==> src/rtl/instruction_fetch.sv <==
// Instruction fetch/decode sequencer: reads one byte per instruction, splits it into
// opcode/src/dest, and waits for the execution unit before fetching the next one.
module instruction_fetch (
    input  logic       clk,
    input  logic       reset,
    output logic [7:0] mem_addr,
    output logic       mem_rd,
    input  logic [7:0] mem_data,
    input  logic       mem_valid,
    output logic       ready,
    output logic [3:0] opcode,
    output logic [1:0] src,
    output logic [1:0] dest,
    input  logic       exec_done,
    input  logic       branch_load,
    input  logic [7:0] branch_target,
    output logic       halted,
    output logic [7:0] pc_out,
    output logic [2:0] state_dbg
);

    typedef enum logic [2:0] {
        FETCH1    = 3'd0,
        FETCH2    = 3'd1,
        DECODE    = 3'd2,
        WAIT_EXEC = 3'd3,
        STOP      = 3'd4
    } state_t;

    state_t     state_q, state_d;
    logic [7:0] pc_q, pc_d;
    logic [7:0] ir_q, ir_d;
    logic       run_q, run_d;

    // run_q holds the sequencer in FETCH1 for the first edge after reset release, so the
    // read request comes from registered state and first appears on that edge.
    always_ff @(posedge clk or negedge reset) begin
        if (!reset) begin
            state_q <= FETCH1;
            pc_q    <= 8'h00;
            ir_q    <= 8'h00;
            run_q   <= 1'b0;
        end else begin
            state_q <= state_d;
            pc_q    <= pc_d;
            ir_q    <= ir_d;
            run_q   <= run_d;
        end
    end

    always_comb begin
        state_d = state_q;
        pc_d    = pc_q;
        ir_d    = ir_q;
        run_d   = 1'b1;
        case (state_q)
            FETCH1: begin
                if (run_q) state_d = FETCH2;
            end
            FETCH2: begin
                if (mem_valid) begin
                    ir_d    = mem_data;
                    pc_d    = pc_q + 8'd1;
                    state_d = DECODE;
                end
            end
            DECODE: begin
                state_d = (ir_q[7:4] == 4'hF) ? STOP : WAIT_EXEC;
            end
            WAIT_EXEC: begin
                if (exec_done) begin
                    state_d = FETCH1;
                    if (branch_load) pc_d = branch_target;
                end
            end
            STOP: begin
                state_d = STOP;
            end
            default: begin
                state_d = FETCH1;
            end
        endcase
    end

    assign mem_rd    = run_q && ((state_q == FETCH1) || (state_q == FETCH2));
    assign ready     = (state_q == WAIT_EXEC);
    assign halted    = (state_q == STOP);
    assign mem_addr  = pc_q;
    assign pc_out    = pc_q;
    assign opcode    = ir_q[7:4];
    assign src       = ir_q[3:2];
    assign dest      = ir_q[1:0];
    assign state_dbg = state_q;

endmodule

==> config.mk <==
export PLATFORM = asap7
export DESIGN_NAME = instruction_fetch
export DESIGN_NICKNAME = d
export VERILOG_FILES = /design/src/rtl/instruction_fetch.sv
export SDC_FILE = /design/constraint.sdc
export NUM_CORES = 1
export LEC_CHECK = 0
export BUFFER_PORTS_ARGS = -buffer_cell BUFx2_ASAP7_75t_R
export CAP_MARGIN = 20
export CELL_PAD_IN_SITES_DETAIL_PLACEMENT = 1
export CELL_PAD_IN_SITES_GLOBAL_PLACEMENT = 2
export CORE_ASPECT_RATIO = 1.75
export CORE_MARGIN = 1.2
export CORE_UTILIZATION = 28
export CORNER = BC
export CTS_CLUSTER_SIZE = 30
export DETAILED_ROUTE_END_ITERATION = 10
export GPL_ROUTABILITY_DRIVEN = 0
export PLACE_DENSITY = 0.82
export RECOVER_POWER = 100
export SKIP_LAST_GASP = 1
export SLEW_MARGIN = 10
export SYNTH_ARGS = -nofsm -noshare
export SYNTH_HDL_FRONTEND = slang
export SYNTH_SLANG_ARGS = --single-unit
==> constraint.sdc <==
# times in ps, capacitances in fF
create_clock -name clk -period 160 [get_ports clk]
set_input_delay 8 -clock clk [delete_from_list [all_inputs] [get_ports clk]]
set_output_delay 8 -clock clk [all_outputs]
set_load 10 [all_outputs]
==> asap7_excerpts/config.mk <==
# Excerpt of asap7/config.mk
# A value set with ?= is a default, which the design's own settings replace.
export DONT_USE_CELLS          = *x1p*_ASAP7* *xp*_ASAP7*
export DONT_USE_CELLS          += SDF* ICG*
export PLACE_DENSITY ?= 0.60
export MIN_ROUTING_LAYER       ?= M2
export MIN_CLK_ROUTING_LAYER   ?= M4
export MAX_ROUTING_LAYER       ?= M7
==> asap7_excerpts/tech.lef <==
# Excerpt of asap7/lef/asap7_tech_1x_201209.lef
LAYER M1
  TYPE ROUTING ;
  DIRECTION VERTICAL ;
  PITCH 0.036 ;
  WIDTH 0.018 ;
END M1
LAYER M2
  TYPE ROUTING ;
  DIRECTION HORIZONTAL ;
  WIDTH 0.018 ;
  PITCH 0.045 0.036 ;
END M2
LAYER M3
  TYPE ROUTING ;
  DIRECTION VERTICAL ;
  PITCH 0.036 ;
  WIDTH 0.018 ;
END M3
LAYER M4
  TYPE ROUTING ;
  DIRECTION HORIZONTAL ;
  PITCH 0.048 ;
  WIDTH 0.024 ;
END M4
LAYER M5
  TYPE ROUTING ;
  DIRECTION VERTICAL ;
  PITCH 0.048 ;
  WIDTH 0.024 ;
END M5
LAYER M6
  TYPE ROUTING ;
  DIRECTION HORIZONTAL ;
  PITCH 0.064 ;
  WIDTH 0.032 ;
END M6
LAYER M7
  TYPE ROUTING ;
  DIRECTION VERTICAL ;
  PITCH 0.064 ;
  WIDTH 0.032 ;
  TYPE ROUTING ;
  DIRECTION VERTICAL ;
END M7
# Excerpt of asap7/lef/asap7sc7p5t_28_R_1x_220121a.lef
SITE asap7sc7p5t
  CLASS CORE ;
  SIZE 0.054 BY 0.270 ;
END asap7sc7p5t
==> asap7_excerpts/setRC.tcl <==
# Excerpt of asap7/setRC.tcl
# kohm/um and fF/um, for estimates until the routed wires are extracted.
set_layer_rc -layer M2 -resistance 4.62311E-02 -capacitance 1.84542E-01
set_layer_rc -layer M3 -resistance 3.63251E-02 -capacitance 1.53955E-01
set_layer_rc -layer M4 -resistance 2.03083E-02 -capacitance 1.89434E-01
set_layer_rc -layer M5 -resistance 1.93005E-02 -capacitance 1.71593E-01
set_layer_rc -layer M6 -resistance 1.18619E-02 -capacitance 1.76146E-01
set_layer_rc -layer M7 -resistance 1.25311E-02 -capacitance 1.47030E-01
set_wire_rc -signal -resistance 3.23151E-02 -capacitance 1.73323E-01
set_wire_rc -clock -resistance 5.13971E-02 -capacitance 1.44549E-01
==> asap7_excerpts/cells.lib <==
/* Excerpt of the cell library that the flow read, with its values unchanged. It holds, for a
   selection of cell families, the type with the most total area after synthesis of the first run.
   It also covers part of the worst setup path after layout of the first run. Delay tables are given
   for some arcs of that path, cut to the rows and columns near its slews and loads. The other
   tables are samples, cut to their first index points. All files have the units and conditions of
   the first. Other cells, attributes and tables are omitted. */
/* asap7/lib/NLDM/asap7sc7p5t_AO_RVT_FF_nldm_211120.lib.gz */
library (asap7sc7p5t_AO_RVT_FF_nldm_211120) {
  delay_model : table_lookup;
  capacitive_load_unit (1,ff);
  leakage_power_unit : "1pW";
  time_unit : "1ps";
  voltage_unit : "1V";
  input_threshold_pct_fall : 50;
  input_threshold_pct_rise : 50;
  nom_temperature : 0;
  nom_voltage : 0.77;
  output_threshold_pct_fall : 50;
  output_threshold_pct_rise : 50;
  slew_lower_threshold_pct_fall : 10;
  slew_lower_threshold_pct_rise : 10;
  slew_upper_threshold_pct_fall : 90;
  slew_upper_threshold_pct_rise : 90;
  operating_conditions (PVT_0P77V_0C) {
    process : 1;
    temperature : 0;
    voltage : 0.77;
  }
  cell (AO21x1_ASAP7_75t_R) {
    area : 0.08748;
    leakage_power () {
      value : 82.0151;
    }
    pin (Y) {
      direction : output;
      function : "(A1 * A2) + (B)";
      max_capacitance : 46.08;
    }
    pin (A1) {
      direction : input;
      capacitance : 0.620008;
      rise_capacitance : 0.620008;
      fall_capacitance : 0.611597;
    }
    pin (A2) {
      direction : input;
      capacitance : 0.634173;
      rise_capacitance : 0.634173;
      fall_capacitance : 0.634001;
    }
    pin (B) {
      direction : input;
      capacitance : 0.634463;
      rise_capacitance : 0.626818;
      fall_capacitance : 0.634463;
    }
  }
}
/* asap7/lib/NLDM/asap7sc7p5t_INVBUF_RVT_FF_nldm_220122.lib.gz */
library (asap7sc7p5t_INVBUF_RVT_FF_nldm_211120) {
  lu_table_template (delay_template_7x7_x1) {
    variable_1 : input_net_transition;
    variable_2 : total_output_net_capacitance;
  }
  power_lut_template (power_template_7x7_x1) {
    variable_1 : input_transition_time;
    variable_2 : total_output_net_capacitance;
  }
  cell (BUFx6f_ASAP7_75t_R) {
    area : 0.1458;
    pin (Y) {
      direction : output;
      function : "A";
      max_capacitance : 184.32;
      timing () {
        related_pin : "A";
        timing_sense : positive_unate;
        timing_type : combinational;
        cell_rise (delay_template_7x7_x1) {
          index_1 ("5, 10");
          index_2 ("2.88, 5.76, 11.52, 23.04");
          values ( \
            "11.1796, 12.8783, 15.8158, 21.211", \
            "12.7552, 14.4453, 17.3573, 22.7503" \
          );
        }
        cell_fall (delay_template_7x7_x1) {
          index_1 ("10, 20, 40");
          index_2 ("2.88, 5.76, 11.52, 23.04");
          values ( \
            "13.3651, 14.9841, 17.745, 22.5971", \
            "16.4406, 18.0847, 20.795, 25.6444", \
            "20.8547, 22.59, 25.426, 30.38" \
          );
        }
      }
    }
    pin (A) {
      direction : input;
      capacitance : 1.33316;
      rise_capacitance : 1.33316;
      fall_capacitance : 1.32962;
    }
  }
  cell (INVx1_ASAP7_75t_R) {
    area : 0.04374;
    leakage_power () {
      value : 32.6162;
    }
    pin (Y) {
      direction : output;
      function : "!A";
      max_capacitance : 46.08;
      internal_power () {
        related_pin : "A";
        rise_power (power_template_7x7_x1) {
          index_1 ("5, 10, 20");
          index_2 ("0.72, 1.44");
          values ( \
            "0.156114, 0.160783", \
            "0.150311, 0.153121", \
            "0.152338, 0.153436" \
          );
        }
      }
    }
    pin (A) {
      direction : input;
      capacitance : 0.683716;
      rise_capacitance : 0.683678;
      fall_capacitance : 0.683716;
    }
  }
  cell (INVx8_ASAP7_75t_R) {
    area : 0.1458;
    pin (Y) {
      direction : output;
      function : "!A";
      max_capacitance : 368.64;
      timing () {
        related_pin : "A";
        timing_sense : negative_unate;
        timing_type : combinational;
        cell_rise (delay_template_7x7_x1) {
          index_1 ("10, 20");
          index_2 ("5.76, 11.52, 23.04");
          values ( \
            "6.68606, 8.97572, 12.9183", \
            "8.6711, 11.6708, 16.4188" \
          );
        }
      }
    }
    pin (A) {
      direction : input;
      capacitance : 5.12139;
      rise_capacitance : 5.12139;
      fall_capacitance : 5.11801;
    }
  }
}
/* asap7/lib/NLDM/asap7sc7p5t_OA_RVT_FF_nldm_211120.lib.gz */
library (asap7sc7p5t_OA_RVT_FF_nldm_211120) {
  cell (OA211x2_ASAP7_75t_R) {
    area : 0.11664;
    leakage_power () {
      value : 109.87;
    }
    pin (Y) {
      direction : output;
      function : "(A1 * B * C) + (A2 * B * C)";
      max_capacitance : 92.16;
    }
    pin (A1) {
      direction : input;
      capacitance : 0.541166;
      rise_capacitance : 0.536639;
      fall_capacitance : 0.541166;
    }
    pin (A2) {
      direction : input;
      capacitance : 0.570419;
      rise_capacitance : 0.570067;
      fall_capacitance : 0.570419;
    }
    pin (B) {
      direction : input;
      capacitance : 0.437017;
      rise_capacitance : 0.437017;
      fall_capacitance : 0.430291;
    }
    pin (C) {
      direction : input;
      capacitance : 0.447261;
      rise_capacitance : 0.447261;
      fall_capacitance : 0.439142;
    }
  }
}
/* asap7/lib/NLDM/asap7sc7p5t_SIMPLE_RVT_FF_nldm_211120.lib.gz */
library (asap7sc7p5t_SIMPLE_RVT_FF_nldm_250407) {
  lu_table_template (delay_template_7x7) {
    variable_1 : input_net_transition;
    variable_2 : total_output_net_capacitance;
  }
  cell (AND3x4_ASAP7_75t_R) {
    area : 0.20412;
    pin (Y) {
      direction : output;
      function : "(A * B * C)";
      max_capacitance : 184.32;
      timing () {
        related_pin : "A";
        timing_sense : positive_unate;
        timing_type : combinational;
        cell_rise (delay_template_7x7) {
          index_1 ("10, 20");
          index_2 ("2.88, 5.76");
          values ( \
            "20.2761, 23.2272", \
            "23.0439, 25.983" \
          );
        }
      }
    }
    pin (A) {
      direction : input;
      capacitance : 1.08526;
      rise_capacitance : 1.08323;
      fall_capacitance : 1.08526;
    }
    pin (B) {
      direction : input;
      capacitance : 1.04071;
      rise_capacitance : 1.04071;
      fall_capacitance : 1.00843;
    }
    pin (C) {
      direction : input;
      capacitance : 1.07619;
      rise_capacitance : 1.07619;
      fall_capacitance : 1.0428;
    }
  }
  cell (NOR2x1_ASAP7_75t_R) {
    area : 0.08748;
    cell_leakage_power : 45.8729;
    leakage_power () {
      value : 45.8729;
    }
    pin (Y) {
      direction : output;
      function : "(!A * !B)";
      max_capacitance : 46.08;
    }
    pin (A) {
      direction : input;
      capacitance : 1.08944;
      rise_capacitance : 1.05275;
      fall_capacitance : 1.08944;
    }
    pin (B) {
      direction : input;
      capacitance : 1.10419;
      rise_capacitance : 1.10419;
      fall_capacitance : 1.10223;
    }
  }
}
/* asap7/lib/NLDM/asap7sc7p5t_SEQ_RVT_FF_nldm_220123.lib */
library (asap7sc7p5t_SEQ_RVT_FF_nldm_220123) {
  lu_table_template (delay_template_7x7) {
    variable_1 : input_net_transition;
    variable_2 : total_output_net_capacitance;
  }
  power_lut_template (passive_power_template_7x1) {
    variable_1 : input_transition_time;
  }
  cell (DFFASRHQNx1_ASAP7_75t_R) {
    area : 0.37908;
    leakage_power () {
      value : 190.671;
    }
    pin (QN) {
      direction : output;
      function : "IQN";
      max_capacitance : 46.08;
      timing () {
        related_pin : "CLK";
        timing_sense : non_unate;
        timing_type : rising_edge;
        cell_fall (delay_template_7x7) {
          index_1 ("20, 40");
          index_2 ("0.72, 1.44, 2.88");
          values ( \
            "40.8568, 44.7739, 51.0991", \
            "45.0069, 48.9207, 55.2367" \
          );
        }
      }
    }
    pin (CLK) {
      direction : input;
      capacitance : 0.503152;
      rise_capacitance : 0.503152;
      fall_capacitance : 0.502958;
      internal_power () {
        when : "(!D * !RESETN * !SETN * !QN)";
        rise_power (passive_power_template_7x1) {
          index_1 ("5, 10");
          values ( \
            "0.3345, 0.32966" \
          );
        }
      }
    }
    pin (D) {
      direction : input;
      capacitance : 0.623429;
      rise_capacitance : 0.623429;
      fall_capacitance : 0.620511;
    }
    pin (RESETN) {
      direction : input;
      capacitance : 0.802909;
      rise_capacitance : 0.802909;
      fall_capacitance : 0.800303;
    }
    pin (SETN) {
      direction : input;
      capacitance : 1.16446;
      rise_capacitance : 1.16211;
      fall_capacitance : 1.16446;
    }
    ff (IQN,IQNN) {
      clear : "!SETN";
      clocked_on : "CLK";
      next_state : "!D";
      preset : "!RESETN";
    }
  }
}
# Yosys cells after proc, flatten, opt, wreduce, memory -nomap -nowiden

Cells that the tools add are included.

Multiplexer cells: 9
Eq/ne operators: 9
Add/sub/neg operators: 1
Reduce and logical (&&, ||, !) cells: 7

Operators by type and width:

| kind                                                | count |
|---|---|
| 2-to-1 mux 8 bit                                    | 3 |
| one-hot mux 8 bit (2 select lines)                  | 1 |
| one-hot mux 3 bit (5 select lines)                  | 1 |
| 2-to-1 mux 3 bit                                    | 4 |
| adder 8 x 1 -> 8 bit, second input constant         | 1 |
| equality test 3 x 2 -> 1 bit, second input constant | 2 |
| equality test 4 bit, second input constant          | 1 |
| != test 2 x 1 -> 1 bit, second input constant       | 2 |
| != test 2 bit, second input constant                | 2 |
| AND reduction 4 bit                                 | 1 |
| equality test 3 x 1 -> 1 bit, second input constant | 1 |
| equality test 3 bit, second input constant          | 1 |
| zero test 3 bit                                     | 1 |
| AND reduction 3 bit                                 | 1 |
| AND reduction 2 bit                                 | 1 |
| nonzero test 2 bit                                  | 1 |
| logical AND 1 bit                                   | 1 |
| logical OR 1 bit                                    | 1 |

Output and inout bits: 30
Logic and storage cells: 30
Input bits: 21
Bits in registers: 20

# Depth between registers and ports, before layout

Gate-level depths: netlist of the first run.

Depth in word-level cells: 3
Mapped depth: 6
Gate-level depth less buffers: 5

# Worst setup path after synthesis of the first run

No wires, ideal clock.

Path kind: register -> register
Start: register pc_q[4] (netlist: mem_addr[4])
End: register pc_q[6] (netlist: mem_addr[6])
Data required time: 152.9 ps
Period minus slack after synthesis: 170.9 ps
Library setup time: 7.1 ps
Cell stages (with the launch flop): 5
Path slack: -10.9 ps
Path buffers: 0
Arrival: 163.7 ps
Cell sequence: DFFASRHQNx1 INVx1 AND5x1 OA211x2 OAI22x1

Longest elaborated chain between the ends: 3

Ends and longest elaborated chain:

| item                               | RTL line | source |
|---|---|---|
| start: declaration                 | 31       | `logic [7:0] pc_q, pc_d;` |
| start signal: assignment           | 45       | `pc_q <= pc_d;` |
| adder 8 x 1 -> 8 bit               | 63       | `pc_d = pc_q + 8'd1;` |
| 2-to-1 mux 8 bit                   | 61       | `if (mem_valid) begin` |
| one-hot mux 8 bit (2 select lines) | 56       | `case (state_q)` |

Every way passes these cells. The select of a mux whose other input is x is not followed.
A chain may end at the register's enable or synchronous reset.

# Final worst setup path of the first run

Start: register state_q[2] (netlist: state_dbg[2])
End: output halted

Longest elaborated chain between the ends: 1

Ends and longest elaborated chain:

| item                     | RTL line | source |
|---|---|---|
| start: declaration       | 30       | `state_t state_q, state_d;` |
| start signal: assignment | 44       | `state_q <= state_d;` |
| equality test 3 bit      | 87       | `assign halted = (state_q == STOP);` |
| end: declaration         | 17       | `output logic halted,` |

Every way passes these cells.

# Cells and area after synthesis of the first run, for the excerpt's cell types

Instances and area:

| cell                          | count | total area (sq um) |
|---|---|---|
| DFFASRHQNx1                   | 20    | 7.582 |
| INVx1                         | 25    | 1.094 |
| AO21x1                        | 12    | 1.050 |
| NOR2x1                        | 12    | 1.050 |
| OA211x2                       | 9     | 1.050 |
| BUFx6f                        | 1     | 0.146 |
| INVx8                         | 1     | 0.146 |
| types not in the excerpt (25) | 59    | 6.605 |
| total                         | 139   | 18.721 |

# Worst setup path after layout of the first run, arc by arc

Loads are pin plus wire capacitance. Wire resistance can move a delay away from a plain table lookup.

Path kind: register -> output
Launch clock arrival: 35.7 ps

Arc by arc:

| cell        | arc       | edges        | input wire delay (ps) | input slew (ps) | fanout | load capacitance (fF) | cell delay (ps) | output arrival (ps) |
|---|---|---|---|---|---|---|---|---|
| DFFASRHQNx1 | CLK to QN | rise to fall | 0.0                   | 27.2            | 1      | 1.39                  | 45.9            | 81.6 |
| BUFx6f      | A to Y    | fall to fall | 0.1                   | 18.7            | 2      | 6.52                  | 17.4            | 99.2 |
| INVx8       | A to Y    | fall to rise | 1.5                   | 10.9            | 2      | 2.17                  | 5.4             | 106.1 |
| BUFx6f      | A to Y    | rise to rise | 0.1                   | 5.2             | 7      | 7.19                  | 13.4            | 119.6 |
| AND3x4      | A to Y    | rise to rise | 0.8                   | 11.2            | 2      | 2.15                  | 19.8            | 140.2 |
| BUFx6f      | A to Y    | rise to rise | 0.2                   | 9.1             | 1      | 10.21                 | 15.9            | 156.2 |

Arrival: 157.3 ps
Data required time: 152.0 ps
Path slack: -5.3 ps

==> results of run 1 <==
[repair_timing]
| action | 4_1_cts | 5_1_grt |
|---|---|---|
| setup endpoints to repair | 5 | 26 |
| hold buffers | 24 | 0 |
| setup buffers | 7 | 8 |
| pin swaps | 2 | 1 |
| endpoints found under the hold margin | 32 | 0 |
| resized for setup | 16 | 15 |
| gates cloned | 0 | 2 |
[worst register-to-register path, delay by kind of cell (launching register included)]
family / cells / stage delay (ps)
DFF: 1 / 46
AOI/OAI and AO/OA: 2 / 35
and+or+nand+nor: 2 / 32
buffers and inverters: 2 / 40
[cell usage in the layout (no fill, tap or decap), types with 5 or more instances in the layout]
cell,synthesis,layout
AO21x1,12,12
BUFx2,11,71
BUFx3,1,24
BUFx6f,1,10
DFFASRHQNx1,20,20
INVx1,25,23
NOR2x1,12,12
OA211x2,9,9
OA22x2,5,5
TIEHIx1,1,21
[registers in the layout, indices dropped and copies added, names as in the netlist]
register   cells
ir_q           8
mem_addr       8
state_dbg      3
run_q          1
[worst max-delay path by stage]
stage / start / end / slack (ps) / depth (start not counted)
2_1_floorplan: state_dbg[2] / mem_addr[2] / -8 / 6
3_3_place_gp: state_dbg[1] / mem_addr[7] / 6 / 5
3_5_place_dp: state_dbg[1] / mem_addr[2] / 4 / 5
4_1_cts: state_dbg[2] / halted / -5 / 5
5_1_grt: state_dbg[2] / halted / -10 / 5
6_report: state_dbg[2] / halted / -5 / 5
[layer usage]
metal	part of all wire (%)	up-vias	global-route usage, %	routed length (um)
M7	0	-	0	0
M6	0	0	0	0
M5	3.6	0	2.14	20
M4	8.1	24	2.37	45
M3	55	78	13.3	306
M2	33	952	9.96	181
M1	-	678	-	-
[final cells by class]
type                       count  area [sq um]
fill                         450          33.7
tie                           21         0.919
sequential                    20          7.58
multi-input combinational     77          8.98
timing repair buffer         105          9.01
clock buffer                   4         0.394
inverter                      28          1.44
tap                           78          2.27
[power by group through the flow]
stage          sequential [uW]  clock [uW]  combinational [uW]
3_3_place_gp               383           0                1210
5_1_grt                    379         123                1430
2_1_floorplan              383           0                 959
6_report                   373         117                1390
3_5_place_dp               383           0                1210
4_1_cts                    376         117                1290
[metrics by stage]
step / TNS (ps) / cell area (sq um)
2_1_floorplan: -23.2 / 19.6
3_3_place_gp: 0 / 25.7
3_5_place_dp: 0 / 25.7
4_1_cts: -34.2 / 29.1
5_1_grt: -134 / 30.6
6_report: -61.3 / 30.6
[kinds of logic after synthesis]
kind of cell,after synthesis
compound gates,40
other cells,1
simple gates,36
flops,20
buf+inv,42
==> flow_metrics.env, run 1 <==
export IMPL_violations="negative setup slack"
export IMPL_ys_seq_elements=20
export IMPL_critPathCaptureType="primary output"
export IMPL_clock_path_buffers=2
export IMPL_swShare_pct=51.8
export IMPL_rows=39
export IMPL_min_to="mem_addr[3]"
export IMPL_post_drt_wl_per_cell_um=1.66
export IMPL_cp_common_cell="BUFx6f"
export IMPL_synth_most_common_cell="INVx1"
export IMPL_required_ps=152
export IMPL_grt_pass1_vias=1741
export IMPL_cts_clk_slew_worst_paths_ps=27
export IMPL_ant_nets=0
export IMPL_cts_buffers=3
export IMPL_synth_compound_area_share_pct=26.4
export IMPL_place_inst=288
export IMPL_diodes=0
export IMPL_finalHoldViolCount=0
export IMPL_synth_main_ff_cell="DFFASRHQNx1"
export IMPL_post_route_period_util_pct=103
export IMPL_power_density_mw_per_mm2=61500
export IMPL_drc_errors=0
export IMPL_async_flop_share_pct=100
export IMPL_reg2regPathDepth=6
export IMPL_synthCells=139
export IMPL_synth_top_area_cell="DFFASRHQNx1"
export IMPL_drv_slew=0
export IMPL_drv_cap=0
export IMPL_grt_pass1_wl_um=848
export IMPL_rsz0062_at_grt="yes"
export IMPL_clock_latency_ps=36
export IMPL_fin_ws_ps=-5.32
export IMPL_crit_type="reg2out"
export IMPL_start_util_pct=29.1
export IMPL_total_power_uw=1880
export IMPL_synth_comb_area_leader="compound AO/OA/AOI/OAI gates"
export IMPL_p_comb_share_pct=74.0
export IMPL_dpl_hpwl_um=398
export IMPL_max_slew_margin_pct=78.7
export IMPL_period_minus_slack_ps=165
export IMPL_cp_top_family="buffers and inverters"
export IMPL_vias=1732
export IMPL_core_area_sq_um=64.3
export IMPL_p_int_uw=907
export IMPL_portBuffers=50
export IMPL_cp_start_kind="register"
export IMPL_holdWs_ps=1.04
export IMPL_cts_sinks=20
export IMPL_clkPwrFrac_pct=6.2
export IMPL_die_h_um=13.2
export IMPL_synth_top_cell_area_share_pct=40.5
export IMPL_dp_slack_ps=4.21
export IMPL_drt_total_wl_um=553
export IMPL_path_cells="BUFx6f -> INVx8 -> BUFx6f -> AND3x4 -> BUFx6f"
export IMPL_final_cells=333
export IMPL_first_iter_violations=50
export IMPL_yosys_top_cells_count="INVx1, DFFASRHQNx1, AO21x1, NOR2x1, BUFx2"
export IMPL_grt_overflow_total=0
export IMPL_cpPeakStageDelay_ps=46
export IMPL_fin_nets=277
export IMPL_finalClockSkew_ps=3.05
export IMPL_syn_avg_cell_area_sq_um=0.135
export IMPL_p_leak_uw=0.0167
export IMPL_track_usage_pct=5.76
export IMPL_min_path_type="in2reg"
export IMPL_p_switching_uw=973
export IMPL_p_seq_share_pct=19.8
export IMPL_yosys_area_share_simple_pct=18.5
export IMPL_tightest_slew_ps=68.2
export IMPL_synthAdderAreaFrac_pct=0
export IMPL_dieArea_sq_um=113
export IMPL_cp_slowest_cell="DFFASRHQNx1"
export IMPL_root_buffer="BUFx2"
export IMPL_crit_fanout=7
export IMPL_yosys_warnings=1
export IMPL_hp_start="branch_target[3]"
export IMPL_hold_path_depth=3
export IMPL_yosysUniqueCellTypes=32
export IMPL_fin_util_pct=47.6
export IMPL_ir_drop_v=0.00657
export IMPL_status="finished with violations"
export IMPL_ys_top_cells_by_area="DFFASRHQNx1, INVx1, AO21x1"
export IMPL_setup_viol=20
export IMPL_synthToLayoutAreaGrowth_pct=63.5
export IMPL_first_pass_iters=3
export IMPL_fmax_ghz=6.05
export IMPL_io_pins=51
export IMPL_syn_area_sq_um=18.7
export IMPL_r2r_slack_ps=-5
export IMPL_cts_tree="built"
export IMPL_crit_buf_inv=4
export IMPL_grt_max_degree=21
export IMPL_reg2reg_from="state_dbg[1]"
export IMPL_htree_num_levels=1
export IMPL_die_w_um=8.58
export IMPL_avgViaCountPerCell=5.20
export IMPL_ys_seq_area_share_pct=40.5
export IMPL_drive_above_1_share_pct=56.9
export IMPL_crit_arrival_ps=157
export IMPL_synth_xor_area_share_pct=0
export IMPL_worst_r2r_endpoint="mem_addr[6]"
No activity file was read; power rests on OpenSTA's default activity.
==> run 2, diff against run 1 <==
- CORE_ASPECT_RATIO: 1.75 -> default
==> flow_metrics.env, run 2 (same netlist as run 1, synthesis figures left out) <==
export IMPL_drv_slew=0
export IMPL_grt_pass1_wl_um=840
export IMPL_status="finished with violations"
export IMPL_cts_tree="built"
export IMPL_finalClockSkew_ps=2.97
export IMPL_clock_path_buffers=2
export IMPL_final_common_cell="BUFx2"
export IMPL_p_leak_uw=0.0164
export IMPL_period_minus_slack_ps=164
export IMPL_io_pins=51
export IMPL_drive_above_1_share_pct=56.0
export IMPL_vias=1740
export IMPL_cp_slowest_cell="DFFASRHQNx1"
export IMPL_final_area_sq_um=29.8
export IMPL_dp_slack_ps=6.04
export IMPL_root_buffer="BUFx2"
export IMPL_max_slew_margin_pct=78.4
export IMPL_critPathCaptureType="primary output"
export IMPL_tightest_slew_ps=69.2
export IMPL_grt_overflow_total=0
export IMPL_rows=29
export IMPL_portBuffers=50
export IMPL_min_path_type="in2reg"
export IMPL_cp_start_kind="register"
export IMPL_synthToLayoutAreaGrowth_pct=59.1
export IMPL_die_w_um=10.6
export IMPL_first_pass_iters=3
export IMPL_cts_sinks=20
export IMPL_die_h_um=10.6
export IMPL_cp_top_family="flip-flops"
export IMPL_fmax_ghz=6.11
export IMPL_first_iter_violations=17
export IMPL_fin_ws_ps=-3.55
export IMPL_drt_total_wl_um=548
export IMPL_fin_nets=275
export IMPL_diodes=0
export IMPL_cts_buffers=3
export IMPL_drv_cap=0
export IMPL_cpPeakStageDelay_ps=46
export IMPL_crit_buf_inv=4
export IMPL_htree_num_levels=1
export IMPL_track_usage_pct=5.91
export IMPL_post_route_period_util_pct=102
export IMPL_drc_errors=0
export IMPL_post_drt_wl_per_cell_um=1.77
export IMPL_grt_max_degree=21
export IMPL_start_util_pct=29.5
export IMPL_placed_area_sq_um=25.1
export IMPL_crit_fanout=2
export IMPL_required_ps=152
export IMPL_power_density_mw_per_mm2=62100
export IMPL_rsz0062_at_grt="yes"
export IMPL_violations="negative setup slack"
export IMPL_grt_pass1_vias=1713
export IMPL_layout_common_cells="BUFx2, INVx1, TIEHIx1"
export IMPL_avgViaCountPerCell=5.61
export IMPL_dieArea_sq_um=112
export IMPL_ir_drop_v=0.00968
export IMPL_crit_arrival_ps=156
export IMPL_core_area_sq_um=63.4
export IMPL_cts_clk_slew_worst_paths_ps=26
export IMPL_fin_util_pct=47.0
export IMPL_dpl_hpwl_um=376
export IMPL_finalHoldViolCount=0
export IMPL_path_cells="BUFx6f -> INVx8 -> OR3x2 -> INVx5 -> BUFx12f"
export IMPL_ant_nets=0
export IMPL_setup_viol=8
export IMPL_crit_type="reg2out"
export IMPL_holdWs_ps=2.19
export IMPL_clock_latency_ps=34
## run 2: changes by cell type in the layout (fill, tap and decap cells not counted)
| cell | before | now |
|---|---|---|
| AND3x1 | 2 | 3 |
| AND3x4 | 2 | 1 |
| BUFx12f | 1 | 3 |
| BUFx2 | 71 | 73 |
| BUFx3 | 24 | 20 |
| BUFx4f | 2 | 1 |
| BUFx6f | 10 | 9 |
| BUFx8 | 1 | 0 |
## run 2: worst min-delay path, cell delays in order
cell	delay [ps]
BUFx2	11
INVx1	5
AND4x1	21
AOI211x1	7
## run 2: final timing paths
check	to	start	slack (ps)	cells after the start
max in group asynchronous	mem_addr[4]	reset	130	4
worst min-delay path	mem_addr[0]	branch_target[0]	2	4
worst max-delay path	ready	state_dbg[2]	-4	5
worst max register to register	mem_addr[5]	state_dbg[1]	-4	6
min in group asynchronous	ir_q[5]	reset	12	4
worst min register to register	mem_addr[5]	mem_addr[5]	46	1
## run 2: where the power goes
group	internal (uW)	leakage, uW	switching, uW
Sequential	300	0.00231	70.4
Clock	25.8	0.000130	58.2
Combinational	556	0.0140	841
## run 2: cell type report
type	instances	area, sq um
clock buffer	3	0.219
fill	463	33.6
inverter	28	1.44
multi-input combinational	77	8.86
sequential	20	7.58
tap	58	1.69
tie	21	0.919
timing repair buffer	103	9.07
## run 2: repair_timing
action / in CTS / in global routing
pin swaps: 3 / 3
cloned: 0 / 1
endpoints found under the setup margin: 5 / 14
hold buffers: 23 / 1
endpoints found under the hold margin: 32 / 1
setup buffers: 8 / 6
gates resized for setup: 21 / 6
## run 2: layer usage
metal / vias up / GRT usage, % / wire length, um
M7: - / 0 / 0
M5: 0 / 1.58 / 17
M6: 0 / 0 / 0
M4: 20 / 2.03 / 40
M1: 673 / - / -
M3: 93 / 12.7 / 280
M2: 954 / 12.1 / 208
## run 2: metrics by stage
stage                     instances  total power (uW)  TNS, ps
after floorplan                 159              1340    -23.2
after global placement          268              1590        0
after detailed placement        268              1590        0
after CTS                       302              1780    -17.4
after global routing            310              1910    -59.3
final                           310              1850    -16.5
==> run 3, diff against run 2 <==
- CORE_MARGIN: 1.2 -> default
- GPL_ROUTABILITY_DRIVEN: 0 -> default
==> flow_metrics.env, run 3 (same netlist as run 1, synthesis figures left out) <==
export IMPL_track_usage_pct=6.28
export IMPL_first_iter_violations=31
export IMPL_vias=1732
export IMPL_fin_util_pct=48.5
export IMPL_place_inst=266
export IMPL_p_switching_uw=987
export IMPL_path_cells="BUFx6f -> BUFx6f -> BUFx6f -> AND3x4 -> BUFx12f -> NOR2x2 -> AO21x1"
export IMPL_status="finished with violations"
export IMPL_finalClockSkew_ps=2.89
export IMPL_drive_above_1_share_pct=59.4
export IMPL_fin_tns_setup_ps=-26.8
export IMPL_crit_fanout=8
export IMPL_rows=29
export IMPL_dpl_hpwl_um=359
export IMPL_p_comb_share_pct=75.0
export IMPL_max_slew_margin_pct=79.2
export IMPL_period_minus_slack_ps=164
export IMPL_total_power_uw=1880
export IMPL_drc_errors=0
export IMPL_critPathCapture="ir_q[2]"
export IMPL_drv_slew=0
export IMPL_ant_nets=0
export IMPL_fin_nets=279
export IMPL_required_ps=182
export IMPL_diodes=0
export IMPL_setup_viol=12
export IMPL_rsz0062_at_grt="yes"
export IMPL_cp_depth=7
export IMPL_post_drt_wl_per_cell_um=1.71
export IMPL_cts_sinks=20
export IMPL_p_leak_uw=0.0178
export IMPL_startpoint="state_dbg[2]"
export IMPL_avgViaCountPerCell=5.52
export IMPL_clkPwrFrac_pct=4.5
export IMPL_p_int_uw=891
export IMPL_io_pins=51
export IMPL_cts_tree="built"
export IMPL_worst_r2r_endpoint="ir_q[2]"
export IMPL_critPathCaptureType="register"
export IMPL_crit_type="reg2reg"
export IMPL_fmax_ghz=6.11
export IMPL_root_buffer="BUFx2"
export IMPL_synthToLayoutAreaGrowth_pct=64.2
export IMPL_reg2regPathDepth=7
export IMPL_grt_overflow_total=0
export IMPL_drt_total_wl_um=536
export IMPL_final_cells=314
export IMPL_ir_drop_v=0.0105
export IMPL_reg2reg_from="state_dbg[2]"
export IMPL_final_common_cell="BUFx2"
export IMPL_power_density_mw_per_mm2=61100
export IMPL_fin_ws_ps=-3.57
export IMPL_swShare_pct=52.5
export IMPL_clock_latency_ps=34
export IMPL_crit_buf_inv=4
export IMPL_cp_start_kind="register"
export IMPL_start_util_pct=29.5
export IMPL_cp_common_cell="BUFx6f"
export IMPL_die_h_um=10.2
export IMPL_cp_slowest_cell="DFFASRHQNx1"
export IMPL_portBuffers=50
export IMPL_cpPeakStageDelay_ps=46
export IMPL_cts_buffers=3
export IMPL_grt_pass1_wl_um=808
export IMPL_drv_cap=0
export IMPL_die_w_um=10.2
export IMPL_crit_arrival_ps=186
export IMPL_tightest_slew_ps=66.7
export IMPL_layout_common_cells="BUFx2, INVx1, TIEHIx1"
export IMPL_dieArea_sq_um=104
export IMPL_first_pass_iters=2
export IMPL_p_seq_share_pct=20.5
export IMPL_gp_congestion=0.522
export IMPL_clock_path_buffers=2
export IMPL_r2r_slack_ps=-4
export IMPL_post_route_period_util_pct=102
export IMPL_htree_num_levels=1
export IMPL_core_area_sq_um=63.4
export IMPL_violations="negative setup slack"
export IMPL_grt_pass1_vias=1706
export IMPL_finalHoldViolCount=0
export IMPL_min_path_type="in2async"
export IMPL_cts_clk_slew_worst_paths_ps=27
export IMPL_cp_top_family="buffers and inverters"
export IMPL_grt_max_degree=21
## run 3: worst reg2reg max path, stage by stage, from the launching register on
cell and delay (ps):
DFFASRHQNx1 46, BUFx6f 18, BUFx6f 15, BUFx6f 14, AND3x4 19, BUFx12f 16
NOR2x2 12, AO21x1 12
## run 3: layer usage
metal  vias to the layer above  track usage, %  wire length [um]  share of wire, %
M1                         681               -                 -                 -
M2                         944            12.6               198                37
M3                          87            13.3               267                50
M4                          20            2.50                50               9.3
M5                           0            2.10                19               3.5
M6                           0               0                 0                 0
M7                           -               0                 0                 0
## run 3: layout make-up
class                      instances  area [sq um]
fill                             452          32.7
sequential                        20          7.58
tap                               58          1.69
timing repair buffer             107          9.62
inverter                          28          1.43
clock buffer                       3         0.219
multi-input combinational         77          9.27
tie                               21         0.919
## run 3: worst min path at each step
stage / endpoint / slack (ps)
after CTS: mem_addr[0] / 0.6
final: run_q / 0.7
after floorplan: ir_q[0] / -9
after detailed placement: run_q / 19
after global routing: mem_addr[3] / 0.7
after global placement: ir_q[5] / 19
## run 3: what timing repair did
action	CTS	global route
pin swaps	2	2
gates cloned	1	2
setup endpoints to repair	5	22
hold buffers	23	1
endpoints found under the hold margin	32	1
gates resized for setup	15	20
setup buffers	11	7
## run 3: through the flow
stage | area, sq um | setup WS (ps) | hold slack [ps]
final | 30.7 | -3.57 | 0.734
after global routing | 30.7 | -6.31 | 0.731
after CTS | 28.9 | -3.07 | 0.568
after detailed placement | 25.0 | 2.28 | 19.2
after global placement | 25.0 | 5.62 | 19.4
after floorplan | 19.6 | -8.36 | -8.90
## run 3: power by group through the flow
stage | Sequential, uW | Clock (uW) | Combinational (uW)
global route | 391 | 92.2 | 1450
CTS | 377 | 86.5 | 1300
global placement | 384 | 0 | 1190
floorplan | 383 | 0 | 959
detailed placement | 385 | 0 | 1190
finish | 385 | 85.4 | 1410
